$ cat config.mk
export PLATFORM = asap7
export DESIGN_NAME = div_operand_sequencer_flat
export DESIGN_NICKNAME = d
export VERILOG_FILES = /design/src/rtl/div_operand_sequencer_if.sv /design/src/rtl/div_operand_sequencer.sv /design/src/flat_wrapper.sv
export SDC_FILE = /design/constraint.sdc
export NUM_CORES = 1
export LEC_CHECK = 0
export ABC_AREA = 1
export BUFFER_PORTS_ARGS = -buffer_cell BUFx2_ASAP7_75t_R
export CAP_MARGIN = 20
export CORE_ASPECT_RATIO = 0.75
export CORE_MARGIN = 1.5
export CORE_UTILIZATION = 40
export CORNER = BC
export DETAILED_ROUTE_END_ITERATION = 8
export HOLD_SLACK_MARGIN = 10.0
export SLEW_MARGIN = 15
export SYNTH_ARGS = -nofsm -noshare
export SYNTH_HDL_FRONTEND = slang
export SYNTH_SLANG_ARGS = --single-unit
$ cat constraint.sdc
# times in ps, capacitances in fF
create_clock -name clock -period 170 [get_ports clock]
set_input_delay 34 -clock clock [delete_from_list [all_inputs] [get_ports clock]]
set_output_delay 34 -clock clock [all_outputs]
set_load 0.5 [all_outputs]
$ cat src/rtl/div_operand_sequencer_if.sv
// Request and result handshake bundle between div_operand_sequencer and its
// producer/consumer. The sequencer attaches through the slave modport.
interface div_operand_sequencer_if #(
  parameter int WIDTH = 8
);
  logic             in_valid;
  logic             in_ready;
  logic [WIDTH-1:0] in_numerator;
  logic [WIDTH-1:0] in_denominator;
  logic             out_valid;
  logic             out_ready;
  logic [WIDTH-1:0] out_quotient;

  modport slave (
    input  in_valid,
    input  in_numerator,
    input  in_denominator,
    input  out_ready,
    output in_ready,
    output out_valid,
    output out_quotient
  );

  modport master (
    output in_valid,
    output in_numerator,
    output in_denominator,
    output out_ready,
    input  in_ready,
    input  out_valid,
    input  out_quotient
  );
endinterface

$ cat src/rtl/div_operand_sequencer.sv
// Queues divide requests, holds each operand pair on a free-running serial
// divider until its quotient has settled, then hands the quotient downstream.
// Optional macro DIVSEQ_ZERO_BYPASS_EN: zero denominators skip the divider.
module div_operand_sequencer #(
  parameter int WIDTH       = 8,
  parameter int FIFO_DEPTH  = 4,
  parameter int HOLD_CYCLES = 2*WIDTH+3
) (
  input  logic                  clock,
  input  logic                  reset,
  div_operand_sequencer_if.slave bus,
  output logic [WIDTH-1:0]      div_numerator,
  output logic [WIDTH-1:0]      div_denominator,
  input  logic [WIDTH-1:0]      div_quotient,
  output logic                  busy
);

  localparam int PTR_W = $clog2(FIFO_DEPTH);
  localparam int CNT_W = $clog2(HOLD_CYCLES+1);
  localparam logic [PTR_W:0]   FULL_COUNT = (PTR_W+1)'(FIFO_DEPTH);
  localparam logic [CNT_W-1:0] LAST_COUNT = CNT_W'(HOLD_CYCLES-1);

  typedef enum logic [1:0] {
    ST_IDLE = 2'd0,
    ST_WAIT = 2'd1,
    ST_DONE = 2'd2
  } state_t;

  state_t               state_r;
  state_t               state_nxt_s;
  logic [2*WIDTH-1:0]   fifo_mem_r [FIFO_DEPTH];
  logic [PTR_W-1:0]     wr_ptr_r;
  logic [PTR_W-1:0]     rd_ptr_r;
  logic [PTR_W:0]       count_r;
  logic [CNT_W-1:0]     hold_cnt_r;
  logic                 out_valid_r;
  logic [WIDTH-1:0]     out_quotient_r;
  logic [WIDTH-1:0]     div_num_r;
  logic [WIDTH-1:0]     div_den_r;

  logic                 empty_s;
  logic                 full_s;
  logic                 push_s;
  logic                 pop_s;
  logic                 load_s;
  logic                 capture_s;
  logic                 bypass_s;
  logic                 release_s;
  logic [2*WIDTH-1:0]   head_s;
  logic [WIDTH-1:0]     head_num_s;
  logic [WIDTH-1:0]     head_den_s;

  assign empty_s    = (count_r == {(PTR_W+1){1'b0}});
  assign full_s     = (count_r == FULL_COUNT);
  // in_ready comes from stored occupancy only, so a same-cycle pop never frees a slot early.
  assign push_s     = bus.in_valid && !full_s;
  assign head_s     = fifo_mem_r[rd_ptr_r];
  assign head_num_s = head_s[2*WIDTH-1:WIDTH];
  assign head_den_s = head_s[WIDTH-1:0];

  assign bus.in_ready     = !full_s;
  assign bus.out_valid    = out_valid_r;
  assign bus.out_quotient = out_quotient_r;
  assign div_numerator    = div_num_r;
  assign div_denominator  = div_den_r;
  assign busy             = (state_r != ST_IDLE) || !empty_s;

  // Next-state and per-cycle action decode for the sequencing FSM.
  always_comb begin
    state_nxt_s = state_r;
    pop_s       = 1'b0;
    load_s      = 1'b0;
    capture_s   = 1'b0;
    bypass_s    = 1'b0;
    release_s   = 1'b0;
    case (state_r)
      ST_IDLE: begin
        if (!empty_s) begin
          pop_s = 1'b1;
`ifdef DIVSEQ_ZERO_BYPASS_EN
          if (head_den_s == {WIDTH{1'b0}}) begin
            bypass_s    = 1'b1;
            state_nxt_s = ST_DONE;
          end else begin
            load_s      = 1'b1;
            state_nxt_s = ST_WAIT;
          end
`else
          load_s      = 1'b1;
          state_nxt_s = ST_WAIT;
`endif
        end else begin
          state_nxt_s = ST_IDLE;
        end
      end
      ST_WAIT: begin
        // hold_cnt_r counts completed cycles with the current operands visible.
        if (hold_cnt_r == LAST_COUNT) begin
          capture_s   = 1'b1;
          state_nxt_s = ST_DONE;
        end else begin
          state_nxt_s = ST_WAIT;
        end
      end
      ST_DONE: begin
        if (out_valid_r && bus.out_ready) begin
          release_s   = 1'b1;
          state_nxt_s = ST_IDLE;
        end else begin
          state_nxt_s = ST_DONE;
        end
      end
      default: begin
        state_nxt_s = ST_IDLE;
      end
    endcase
  end

  // FSM state register.
  always_ff @(posedge clock) begin
    if (reset) begin
      state_r <= ST_IDLE;
    end else begin
      state_r <= state_nxt_s;
    end
  end

  // Hold counter: cleared on load, saturates at the capture count.
  always_ff @(posedge clock) begin
    if (reset) begin
      hold_cnt_r <= {CNT_W{1'b0}};
    end else if (load_s) begin
      hold_cnt_r <= {CNT_W{1'b0}};
    end else if ((state_r == ST_WAIT) && !capture_s) begin
      hold_cnt_r <= hold_cnt_r + CNT_W'(1);
    end else begin
      hold_cnt_r <= hold_cnt_r;
    end
  end

  // Request FIFO storage; contents need no reset since occupancy gates reads.
  always_ff @(posedge clock) begin
    if (push_s) begin
      fifo_mem_r[wr_ptr_r] <= {bus.in_numerator, bus.in_denominator};
    end
  end

  // Request FIFO pointers and occupancy.
  always_ff @(posedge clock) begin
    if (reset) begin
      wr_ptr_r <= {PTR_W{1'b0}};
      rd_ptr_r <= {PTR_W{1'b0}};
      count_r  <= {(PTR_W+1){1'b0}};
    end else begin
      if (push_s) begin
        wr_ptr_r <= wr_ptr_r + PTR_W'(1);
      end else begin
        wr_ptr_r <= wr_ptr_r;
      end
      if (pop_s) begin
        rd_ptr_r <= rd_ptr_r + PTR_W'(1);
      end else begin
        rd_ptr_r <= rd_ptr_r;
      end
      case ({push_s, pop_s})
        2'b10:   count_r <= count_r + (PTR_W+1)'(1);
        2'b01:   count_r <= count_r - (PTR_W+1)'(1);
        default: count_r <= count_r;
      endcase
    end
  end

  // Divider operand registers; only a load changes them.
  always_ff @(posedge clock) begin
    if (reset) begin
      div_num_r <= {WIDTH{1'b0}};
      div_den_r <= {WIDTH{1'b0}};
    end else if (load_s) begin
      div_num_r <= head_num_s;
      div_den_r <= head_den_s;
    end else begin
      div_num_r <= div_num_r;
      div_den_r <= div_den_r;
    end
  end

  // Result register and its valid flag toward the consumer.
  always_ff @(posedge clock) begin
    if (reset) begin
      out_valid_r    <= 1'b0;
      out_quotient_r <= {WIDTH{1'b0}};
    end else if (capture_s) begin
      out_valid_r    <= 1'b1;
      out_quotient_r <= div_quotient;
    end else if (bypass_s) begin
      out_valid_r    <= 1'b1;
      out_quotient_r <= {WIDTH{1'b1}};
    end else if (release_s) begin
      out_valid_r    <= 1'b0;
      out_quotient_r <= out_quotient_r;
    end else begin
      out_valid_r    <= out_valid_r;
      out_quotient_r <= out_quotient_r;
    end
  end

endmodule
$ cat src/flat_wrapper.sv
// flat-port wrapper written by rule: the top's interface ports become plain ports
module div_operand_sequencer_flat 
#(
  parameter int WIDTH       = 8,
  parameter int FIFO_DEPTH  = 4,
  parameter int HOLD_CYCLES = 2*WIDTH+3
)
  (clock, reset, div_numerator, div_denominator, div_quotient, busy, bus_in_valid, bus_in_numerator, bus_in_denominator, bus_out_ready, bus_in_ready, bus_out_valid, bus_out_quotient);
  div_operand_sequencer_if #(.WIDTH(WIDTH)) bus_i ();
  input  logic clock;
  input  logic reset;
  output logic [WIDTH-1:0] div_numerator;
  output logic [WIDTH-1:0] div_denominator;
  input  logic [WIDTH-1:0] div_quotient;
  output logic busy;
  input wire logic [$bits(bus_i.in_valid)-1:0] bus_in_valid;
  input wire logic [$bits(bus_i.in_numerator)-1:0] bus_in_numerator;
  input wire logic [$bits(bus_i.in_denominator)-1:0] bus_in_denominator;
  input wire logic [$bits(bus_i.out_ready)-1:0] bus_out_ready;
  output wire logic [$bits(bus_i.in_ready)-1:0] bus_in_ready;
  output wire logic [$bits(bus_i.out_valid)-1:0] bus_out_valid;
  output wire logic [$bits(bus_i.out_quotient)-1:0] bus_out_quotient;
  assign bus_i.in_valid = bus_in_valid;
  assign bus_i.in_numerator = bus_in_numerator;
  assign bus_i.in_denominator = bus_in_denominator;
  assign bus_i.out_ready = bus_out_ready;
  assign bus_in_ready = bus_i.in_ready;
  assign bus_out_valid = bus_i.out_valid;
  assign bus_out_quotient = bus_i.out_quotient;
  div_operand_sequencer #(.WIDTH(WIDTH), .FIFO_DEPTH(FIFO_DEPTH), .HOLD_CYCLES(HOLD_CYCLES)) u_core (.clock(clock), .reset(reset), .bus(bus_i), .div_numerator(div_numerator), .div_denominator(div_denominator), .div_quotient(div_quotient), .busy(busy));
endmodule
==> flow_summary_export.csv, run 1 <==
group,metric,value,unit
clock_tree,clk_pin_slew,21,ps
logic_synthesis,synth-compound-area-share,27.9,%
placement,place_hpwl,920,um
grt,grt_max_degree,37,
status,violations,"setup timing",
clock_tree,clk_latency,50,ps
die,io_pins,55,
worst_setup_path,ff2ff_path_depth,9,
logic_synthesis,synth-xor-area-share,0.236,%
worst_setup_path,critPathRequiredTime,212,ps
logic_synthesis,synth_comb_area_leader,"compound AO/OA/AOI/OAI gates",
clock_tree,cts_tree,"done",
worst_setup_path,r2r-start,"u_core.count_r[0]$_SDFFE_PP0P_",
grt,track_usage,6.51,%
power_and_ir_drop,power,4.79,mW
drt,routed_wl,1400,um
finish,fill_cells,850,
power_and_ir_drop,ir_worst_vdd,13.9,mV
drt,vias,4802,
drt,route.detailed.drc,0,
grt,grt_pass1_vias,4455,
drt,drt_iter0_markers,82,
timing,relSlewSlack,79.0,%
logic_synthesis,synthAdderAreaFrac,0,%
finish,area.growth.synth_to_final,29.7,%
die,dieArea,258,um^2
finish,drive_gt1_share,53.7,%
clock_tree,htree_levels,3,
grt,overflow,0,
timing,fin_crit,195,ps
worst_setup_path,start_kind,"flip-flop",
drt,first_pass_iters,4,
logic_synthesis,synth_nets,558,
timing,max_freq,5140,MHz
placement,placed_area,76.1,um^2
worst_setup_path,path_cells,"BUFx3 -> NAND2x2 -> OAI21x1 -> BUFx6f -> NOR2x2 -> NAND2x2 -> BUFx6f -> NAND2x1 -> OA21x2",
worst_setup_path,cp_max_fo,8,
logic_synthesis,yosysUniqueCellTypes,23,
die,core-area,166,um^2
timing,slew_viol_final,0,
worst_setup_path,critPathArrivalTime,237,ps
worst_setup_path,critPathSlowestCell,"DFFHQNx1",
logic_synthesis,avgSynthCellArea,0.128,um^2
die,num_rows,41,
worst_setup_path,crit_type,"flip-flop to flip-flop",
worst_setup_path,timing.rr.end,"u_core.fifo_mem_r[3][4]$_DFFE_PP_",
logic_synthesis,synth.cell_area,68.0,um^2
worst_setup_path,endpoint,"u_core.fifo_mem_r[3][4]$_DFFE_PP_",
clock_tree,root_buffer,"BUFx4",
placement,gp_congestion,0.534,
finish,final_area,88.2,um^2
worst_setup_path,critPathLaunch,"u_core.count_r[0]$_SDFFE_PP0P_",
drt,postRouteAntennaNets,0,
finish,layout_commonest_cell,"DFFHQNx1",
logic_synthesis,synth_seq_cells,103,
die,die_w,18.1,um
job,cap_violations,0,
finish,n_antenna_cell,0,
finish,mostFrequentLayoutCells,"DFFHQNx1, OA21x2, BUFx2",
logic_synthesis,yosysSeqAreaShare,44.2,%
worst_setup_path,r2r_slack,-25,ps
die,die_h,14.3,um
timing,finalSetupViolCount,86,
clock_tree,cts_inserted_buffers,9,
drt,detail_route.wl_per_cell,1.83,um
timing,rsz0062_at_grt,"true",
timing,hold_viol,0,
finish,utilization,53.1,%
timing,fin_skew,3.30,ps
power_and_ir_drop,power_density,54300,nW/um^2
worst_setup_path,endpoint_kind,"flip-flop",
finish,num-nets-final,704,
timing,tightest_slew,67.1,ps
clock_tree,clockBufferDepth,2,
grt,grt_pass1_wl,2210,um
hold_path,hold_path_class,"primary input to flip-flop",
logic_synthesis,yosys_warnings,1,
die,initial_core_util,40.9,%
placement,io_buffer_count,54,
logic_synthesis,syn_inst,530,
timing,setup_ws,-24.7,ps
power_and_ir_drop,p_leak,60.4,nW
drt,viasPerCell,6.30,
clock_tree,cts_sinks,103,
status,status,"complete, but fails checks",
worst_setup_path,max_stage_delay,46,ps
logic_synthesis,synthSimpleGateAreaFrac,19.9,%
timing,fin_crit_sh,115,%
-- registers in the layout (all words and copies together), names as in the netlist, 2 cells and up --
register                 count
u_core.count_r               3
u_core.div_denominator       8
u_core.div_numerator         8
u_core.fifo_mem_r           64
u_core.bus.out_quotient      8
u_core.hold_cnt_r            5
u_core.rd_ptr_r              2
u_core.wr_ptr_r              2
u_core.state_r               2
-- synthesized netlist by cell type (all sizes together) --
master	n	area share [%]
DFFHQN	103	44
NAND2	95	13
OA21	95	14
INV	64	4.1
AO21	56	7.3
NOR2	34	4.5
BUF	27	3.7
AOI21	21	3.6
OAI21	14	2.4
AND2	8	1.0
AND3	5	0.64
NAND3	2	0.47
OR2	2	0.26
OR4	2	0.30
OA31	1	0.32
XOR2	1	0.24
-- where the power goes --
part           switching [mW]  internal [mW]  leakage (nW)  total [mW]
clock                   0.300          0.283          1.64       0.583
sequential              0.298           1.62          15.6        1.92
combinational            1.02           1.27          43.1        2.29
-- kinds of logic (layout without fill, tap and decap cells) --
| group | Yosys count | after routing |
|---|---|---|
| AO/OA/AOI/OAI | 187 | 187 |
| XOR/XNOR | 1 | 1 |
| buffers and inverters | 91 | 241 |
| flip-flops | 103 | 103 |
| AND/OR/NAND/NOR | 148 | 148 |
-- layer usage --
metal	wire [um]	GRT usage [%]	vias up	share of wire, %
M7	0	0	-	0
M1	-	-	1992	-
M6	0	0	0	0
M2	628	16.0	2616	45
M5	31	1.59	0	2.2
M4	77	2.08	30	5.5
M3	659	12.2	164	47
-- timing repair --
| action | 4_1_cts | 5_1_grt |
|---|---|---|
| cloned | 9 | 1 |
| gates resized for setup | 52 | 52 |
| setup buffers | 10 | 16 |
| endpoints found under the hold margin | 60 | 3 |
| hold buffers | 34 | 2 |
| pin swaps | 15 | 16 |
| endpoints found under the setup margin | 65 | 93 |
-- metrics by stage --
step	worst slack [ps]	std cells	setup TNS, ps	hold slack (ps)
3_3_place_gp	-5.28	676	-226	44.1
6_report	-24.7	762	-1172	12.1
2_1_floorplan	-16.9	530	-934	39.1
3_5_place_dp	-8.53	676	-369	44.0
5_1_grt	-27.6	762	-1561	10.2
4_1_cts	-21.6	744	-737	10.0
-- layout make-up --
type	count	area (um^2)	area share [%]
Inverter	64	2.89	3.27
Clock buffer	14	1.90	2.15
Clock inverter	1	0.0729	0.0826
Multi-Input combinational cell	336	36.4	41.3
Timing Repair Buffer	162	14.5	16.5
Tap cell	82	2.39	2.71
Sequential cell	103	30.0	34.1
-- how the worst min path moves through the flow --
stage	start	endpoint	cells past startpoint	slack, ps
CTS	bus_in_denominator[6]	u_core.fifo_mem_r[2][6]$_DFFE_PP_	3	10
detailed placement	u_core.fifo_mem_r[2][2]$_DFFE_PP_	u_core.fifo_mem_r[2][2]$_DFFE_PP_	2	44
global placement	u_core.fifo_mem_r[0][7]$_DFFE_PP_	u_core.fifo_mem_r[0][7]$_DFFE_PP_	2	44
finish	bus_in_denominator[0]	u_core.fifo_mem_r[3][0]$_DFFE_PP_	3	12
global route	bus_in_numerator[3]	u_core.fifo_mem_r[2][11]$_DFFE_PP_	3	10
floorplan	bus_in_denominator[0]	u_core.fifo_mem_r[3][0]$_DFFE_PP_	1	39
-- worst max-delay path: cells and delay by family (launching register included) --
kind	cells	cell delay, ps
AO/OA/AOI/OAI	2	26
flip-flops	1	46
buffers and inverters	3	58
AND/OR/NAND/NOR	4	49
Power figures use the tool's default switching activity.
==> run 2: changes to the inputs <==
- CORE_ASPECT_RATIO: 0.75 -> 1.5
- PLACE_DENSITY: default -> 0.7
- clock period: 170 -> 180 ps (I/O delays scaled with it)
==> run 2 against run 1 <==
The flow still finishes with violations (setup timing). Combinational power shrank 18%. Count of clock-buffer cells in the layout shrank 3. Register-to-register slack gained 18 ps.
==> flow_summary_export.csv, run 2 (synthesis gave the netlist of run 1 again) <==
group,metric,value,unit
timing,tightest_slew,78.0,ps
drt,detail_route.wl_per_cell,1.62,um
drt,postRouteAntennaNets,0,
die,core-area,166,um^2
die,die_h,19.0,um
finish,utilization,49.6,%
clock_tree,htree_levels,3,
finish,mostFrequentLayoutCells,"DFFHQNx1, OA21x2, NAND2x1, BUFx2, INVx1",
worst_setup_path,endpoint,"u_core.fifo_mem_r[2][3]$_DFFE_PP_",
power_and_ir_drop,power_density,50800,nW/um^2
hold_path,hold_path_class,"primary input to flip-flop",
clock_tree,root_buffer,"BUFx4",
finish,fill_cells,836,
power_and_ir_drop,power,4.18,mW
finish,seqCellArea,30.1,um^2
finish,layout_commonest_cell,"DFFHQNx1",
grt,track_usage,5.72,%
drt,vias,4554,
drt,first_pass_iters,2,
worst_setup_path,r2r-start,"u_core.count_r[0]$_SDFFE_PP0P_",
die,dieArea,259,um^2
timing,relSlewSlack,75.6,%
status,status,"complete, but fails checks",
worst_setup_path,cp_max_fo,6,
timing,max_freq,5340,MHz
worst_setup_path,start_kind,"flip-flop",
finish,num-nets-final,676,
worst_setup_path,timing.rr.end,"u_core.fifo_mem_r[2][3]$_DFFE_PP_",
grt,grt_pass1_wl,1970,um
die,die_w,13.6,um
clock_tree,clk_latency,51,ps
die,num_rows,58,
worst_setup_path,critPathSlowestCell,"DFFHQNx2",
placement,place_hpwl,896,um
timing,setup_ws,-7.10,ps
job,cap_violations,0,
timing,slew_viol_final,0,
finish,largest_reg_flops,64,
power_and_ir_drop,ir_worst_vdd,12.8,mV
grt,grt_max_degree,49,
clock_tree,clk_pin_slew,23,ps
grt,grt_pass1_vias,4411,
worst_setup_path,path_cells,"BUFx3 -> NAND2x2 -> OAI21x1 -> NOR2x2 -> NAND2x2 -> BUFx3 -> NAND2x1 -> OA21x2",
drt,m4_length,65,um
worst_setup_path,r2r_slack,-7,ps
drt,viasPerCell,5.92,
finish,drive_gt1_share,42.6,%
timing,finalSetupViolCount,68,
timing,fin_skew,4.03,ps
drt,drt_iter0_markers,47,
placement,gp_congestion,0.520,
clock_tree,cts_inserted_buffers,9,
timing,rsz0062_at_grt,"true",
timing,fin_crit,187,ps
finish,n_antenna_cell,0,
drt,routed_wl,1250,um
worst_setup_path,worst-path-buf-inv,2,
worst_setup_path,critPathArrivalTime,230,ps
drt,wl_m2,489,um
status,violations,"setup timing",
worst_setup_path,cp.depth,8,
clock_tree,clockBufferDepth,2,
drt,route.detailed.drc,0,
worst_setup_path,critPathLaunch,"u_core.count_r[0]$_SDFFE_PP0P_",
die,initial_core_util,41.0,%
finish,largest-register,"u_core.fifo_mem_r",
timing,hold_viol,0,
worst_setup_path,ff2ff_path_depth,8,
die,io_pins,55,
timing,fin_crit_sh,104,%
finish,area.growth.synth_to_final,20.9,%
grt,overflow,0,
placement,io_buffer_count,54,
clock_tree,cts_sinks,103,
worst_setup_path,critPathRequiredTime,223,ps
worst_setup_path,endpoint_kind,"flip-flop",
worst_setup_path,max_stage_delay,51,ps
drt,wl_m3,652,um
clock_tree,cts_tree,"done",
worst_setup_path,crit_type,"flip-flop to flip-flop",
finish,multi_input_area,32.8,um^2
worst_setup_path,crit_family,"flip-flops",
power_and_ir_drop,p_leak,51.3,nW
[run 2: cell count changes in the layout (fill, tap and decap cells not counted), moves of 4 or more]
cell / previous run / this run
BUFx3: 45 / 32
NOR2x2: 15 / 3
BUFx6f: 27 / 11
NAND2x1: 39 / 89
INVx5: 0 / 4
NAND2x2: 56 / 6
NOR2x1: 19 / 31
[run 2: how the worst min path moves through the flow]
stage                                                  from                                       to  slack [ps]  cells after the start
final                                       div_quotient[4]  u_core.bus.out_quotient[4]$_SDFFE_PP0P_          12                      3
after global routing                        div_quotient[4]  u_core.bus.out_quotient[4]$_SDFFE_PP0P_          10                      3
after CTS                                   div_quotient[3]  u_core.bus.out_quotient[3]$_SDFFE_PP0P_          10                      3
after detailed placement  u_core.fifo_mem_r[1][0]$_DFFE_PP_        u_core.fifo_mem_r[1][0]$_DFFE_PP_          44                      2
after global placement    u_core.fifo_mem_r[1][2]$_DFFE_PP_        u_core.fifo_mem_r[1][2]$_DFFE_PP_          44                      2
after floorplan                       bus_in_denominator[0]        u_core.fifo_mem_r[3][0]$_DFFE_PP_          41                      1
[run 2: routing by layer]
metal / global-route usage, % / part of all wire (%) / vias up
M1: - / - / 1937
M2: 12.3 / 39 / 2433
M3: 12.1 / 52 / 147
M4: 1.37 / 5.2 / 37
M5: 1.90 / 3.1 / 0
M6: 0 / 0 / 0
M7: 0 / 0 / -
[run 2: where the power goes]
group | leakage [nW] | total (mW) | switching [mW] | internal, mW
clock network | 1.69 | 0.556 | 0.323 | 0.233
logic | 33.9 | 1.88 | 0.857 | 1.02
registers | 15.7 | 1.75 | 0.219 | 1.53
total | 51.3 | 4.18 | 1.40 | 2.78
[run 2: final cells by class]
cell class | instances | share of cell area, %
tap | 116 | 4.11
sequential | 103 | 36.6
clock inverter | 5 | 0.674
inverter | 64 | 3.47
clock buffer | 11 | 1.79
multi-input combinational | 336 | 39.9
timing repair buffer | 134 | 13.5
[run 2: what timing repair did]
item	4_1_cts	5_1_grt
setup buffers	10	6
gates resized for setup	8	7
setup endpoints to repair	2	70
pin swaps	9	4
gates cloned	0	4
hold buffers	32	4
hold endpoints to repair	60	7
[run 2: worst register-to-register path, delay by kind of cell, from the launching register on]
family | cells | stage delay, ps
flip-flops | 1 | 51
buffers and inverters | 2 | 41
AO/OA/AOI/OAI | 2 | 35
AND/OR/NAND/NOR | 4 | 54
[run 2: through the flow]
step	setup WS, ps	cell area, um^2	hold WS (ps)	setup TNS [ps]	instances
floorplan	-6.90	68.5	41.1	-278	530
global placement	2.20	75.7	43.8	0	698
detailed placement	-1.36	75.7	44.2	-1.36	698
CTS	-5.48	81.0	10.0	-147	755
global route	-13.0	82.2	10.0	-693	769
finish	-7.10	82.2	11.6	-318	769
==> run 3: changes to the inputs <==
- PLACE_DENSITY: 0.7 -> 0.72
- SKIP_LAST_GASP: default -> 1
- clock period: 180 -> 160 ps (I/O delays scaled with it)
==> run 3 against run 2 <==
The run still ends with setup timing unresolved. Clock skew rose by 0.90 ps. Global-route usage up 1.0 points. Register-to-register slack lost 26 ps. Sequential cell count unchanged. Worst setup slack worse by 27 ps. Sequential share of layout area decreased by 4.0 points. Die area unchanged. Critical path depth down 3. Clock power grew 22%. Critical path type is now flip-flop to output port. Largest cell class unchanged.
==> flow_summary_export.csv, run 3 (synthesis gave the netlist of run 1 again) <==
group,metric,value,unit
timing,relSlewSlack,82.7,%
timing,finalSetupViolCount,97,
die,initial_core_util,41.0,%
placement,place_hpwl,921,um
timing,hold_slack,13.0,ps
finish,largest-register,"u_core.fifo_mem_r",
grt,grt_max_degree,20,
worst_setup_path,crit_family,"buffers and inverters",
drt,detail_route.wl_per_cell,1.70,um
clock_tree,root_buffer,"BUFx4",
worst_setup_path,ff2ff_path_depth,9,
worst_setup_path,crit_type,"flip-flop to output port",
worst_setup_path,cp_max_fo,2,
placement,io_buffer_count,54,
finish,num-nets-final,735,
clock_tree,cts_sinks,103,
worst_setup_path,critPathArrivalTime,162,ps
finish,mostFrequentLayoutCells,"BUFx2, DFFHQNx1, OA21x2",
grt,track_usage,6.73,%
worst_setup_path,timing.rr.end,"u_core.fifo_mem_r[2][9]$_DFFE_PP_",
hold_path,hold_path_class,"primary input to flip-flop",
drt,viasPerCell,5.96,
timing,timing.setup.tns,-1864,ps
placement,placed_area,78.4,um^2
worst_setup_path,critPathLaunch,"u_core.count_r[2]$_SDFFE_PP0P_",
worst_setup_path,critPathSlowestCell,"DFFHQNx1",
die,dieArea,259,um^2
power_and_ir_drop,power_frac_seq,38.3,%
clock_tree,htree_levels,3,
job,cap_violations,0,
timing,setup_ws,-33.8,ps
power_and_ir_drop,power.switching,1.81,mW
finish,layout_commonest_cell,"BUFx2",
die,num_rows,58,
finish,fill_cells,785,
worst_setup_path,endpoint,"busy",
grt,grt_pass1_wl,2280,um
grt,grt_util_m4,1.40,%
clock_tree,clk_pin_slew,23,ps
worst_setup_path,path_cells,"BUFx3 -> INVx3 -> BUFx6f -> OR4x1 -> BUFx3",
die,io_pins,55,
drt,first_pass_iters,4,
power_and_ir_drop,ir_worst_vdd,17.8,mV
timing,fin_crit,194,ps
power_and_ir_drop,intPower,3.48,mW
grt,grt_pass1_vias,4831,
drt,route.detailed.drc,0,
drt,routed_wl,1410,um
grt,overflow,0,
grt,grt_use_m3,15.1,%
timing,max_freq,5160,MHz
worst_setup_path,worst-path-buf-inv,4,
drt,drt_iter0_markers,78,
timing,tightest_slew,55.4,ps
worst_setup_path,critPathRequiredTime,128,ps
die,core-area,166,um^2
power_and_ir_drop,power_density,57300,nW/um^2
die,die_w,13.6,um
power_and_ir_drop,swShare,34.3,%
timing,rsz0062_at_grt,"true",
grt,busiest_layer,"M3",
drt,postRouteAntennaNets,0,
timing,fin_skew,4.93,ps
power_and_ir_drop,p_clk_share,12.8,%
drt,vias,4937,
finish,largest_reg_flops,64,
timing,fin_crit_sh,121,%
worst_setup_path,start_kind,"flip-flop",
worst_setup_path,endpoint_kind,"output port",
timing,hold_viol,0,
finish,n_antenna_cell,0,
worst_setup_path,r2r_slack,-33,ps
power_and_ir_drop,p_comb_share,48.9,%
clock_tree,cts_inserted_buffers,9,
status,violations,"setup timing",
grt,grtUsagem2,13.7,%
finish,final_area,92.3,um^2
clock_tree,cts_tree,"done",
placement,gp_congestion,0.514,
worst_setup_path,max_stage_delay,42,ps
finish,drive_gt1_share,55.1,%
clock_tree,clk_latency,52,ps
clock_tree,clockBufferDepth,2,
timing,slew_viol_final,0,
power_and_ir_drop,p_leak,63.4,nW
worst_setup_path,r2r-start,"u_core.count_r[0]$_SDFFE_PP0P_",
finish,area.growth.synth_to_final,35.7,%
worst_setup_path,cp.depth,5,
die,die_h,19.0,um
worst_setup_path,crit_top_cell,"BUFx3",
status,status,"complete, but fails checks",
## run 3: cell count changes in the layout (fill, tap and decap cells not counted), sizes merged
cell | previous run | this run
INV | 69 | 68
BUF | 145 | 204
CKINVDC | 0 | 1
## run 3: per-stage QoR
step | std cells | worst slack, ps | utilization [%] | total power, mW
CTS | 821 | -37.2 | 54.2 | 5.14
detailed placement | 725 | -12.4 | 47.3 | 4.16
finish | 828 | -33.8 | 55.7 | 5.29
global placement | 725 | -9.65 | 47.3 | 4.13
floorplan | 530 | -26.7 | - | 3.74
global route | 828 | -39.8 | 55.7 | 5.44
## run 3: power groups by stage
stage	registers [mW]	clock network, mW	logic, mW
global route	2.05	0.709	2.69
detailed placement	2.01	0	2.16
finish	2.03	0.679	2.58
floorplan	1.99	0	1.75
global placement	2.00	0	2.13
CTS	1.99	0.680	2.48
## run 3: how the worst min path moves through the flow
stage | start | endpoint | slack [ps] | depth (start not counted)
global route | bus_out_ready | u_core.bus.out_valid$_SDFFE_PP0P_ | 12 | 4
floorplan | bus_in_denominator[0] | u_core.fifo_mem_r[3][0]$_DFFE_PP_ | 37 | 1
finish | bus_out_ready | u_core.bus.out_valid$_SDFFE_PP0P_ | 13 | 4
CTS | bus_out_ready | u_core.bus.out_valid$_SDFFE_PP0P_ | 11 | 4
detailed placement | u_core.fifo_mem_r[1][2]$_DFFE_PP_ | u_core.fifo_mem_r[1][2]$_DFFE_PP_ | 44 | 2
global placement | u_core.fifo_mem_r[1][8]$_DFFE_PP_ | u_core.fifo_mem_r[1][8]$_DFFE_PP_ | 44 | 2
## run 3: what timing repair did
action,CTS,global route
setup endpoints to repair,90,103
hold buffers,50,0
hold endpoints to repair,68,0
pin swaps,30,22
gates resized for setup,66,38
setup buffers,18,9
gates cloned,12,0
## run 3: routing by layer
layer	wire length, um	up-vias
M7	0	-
M3	772	198
M2	504	2644
M4	89	40
M6	0	0
M5	39	0
M1	-	2055
## run 3: cell type report
type | count | area [um^2] | share of cell area (%)
multi-input combinational | 336 | 36.0 | 39.1
inverter | 64 | 2.89 | 3.13
timing repair buffer | 193 | 17.5 | 19.0
sequential | 103 | 30.0 | 32.6
tap | 116 | 3.38 | 3.67
clock inverter | 5 | 0.802 | 0.869
clock buffer | 11 | 1.59 | 1.72
## run 3: worst min-delay path: stages
cell and delay [ps]:
BUFx2 10, BUFx2 12, AO21x1 13, AOI21x1 7
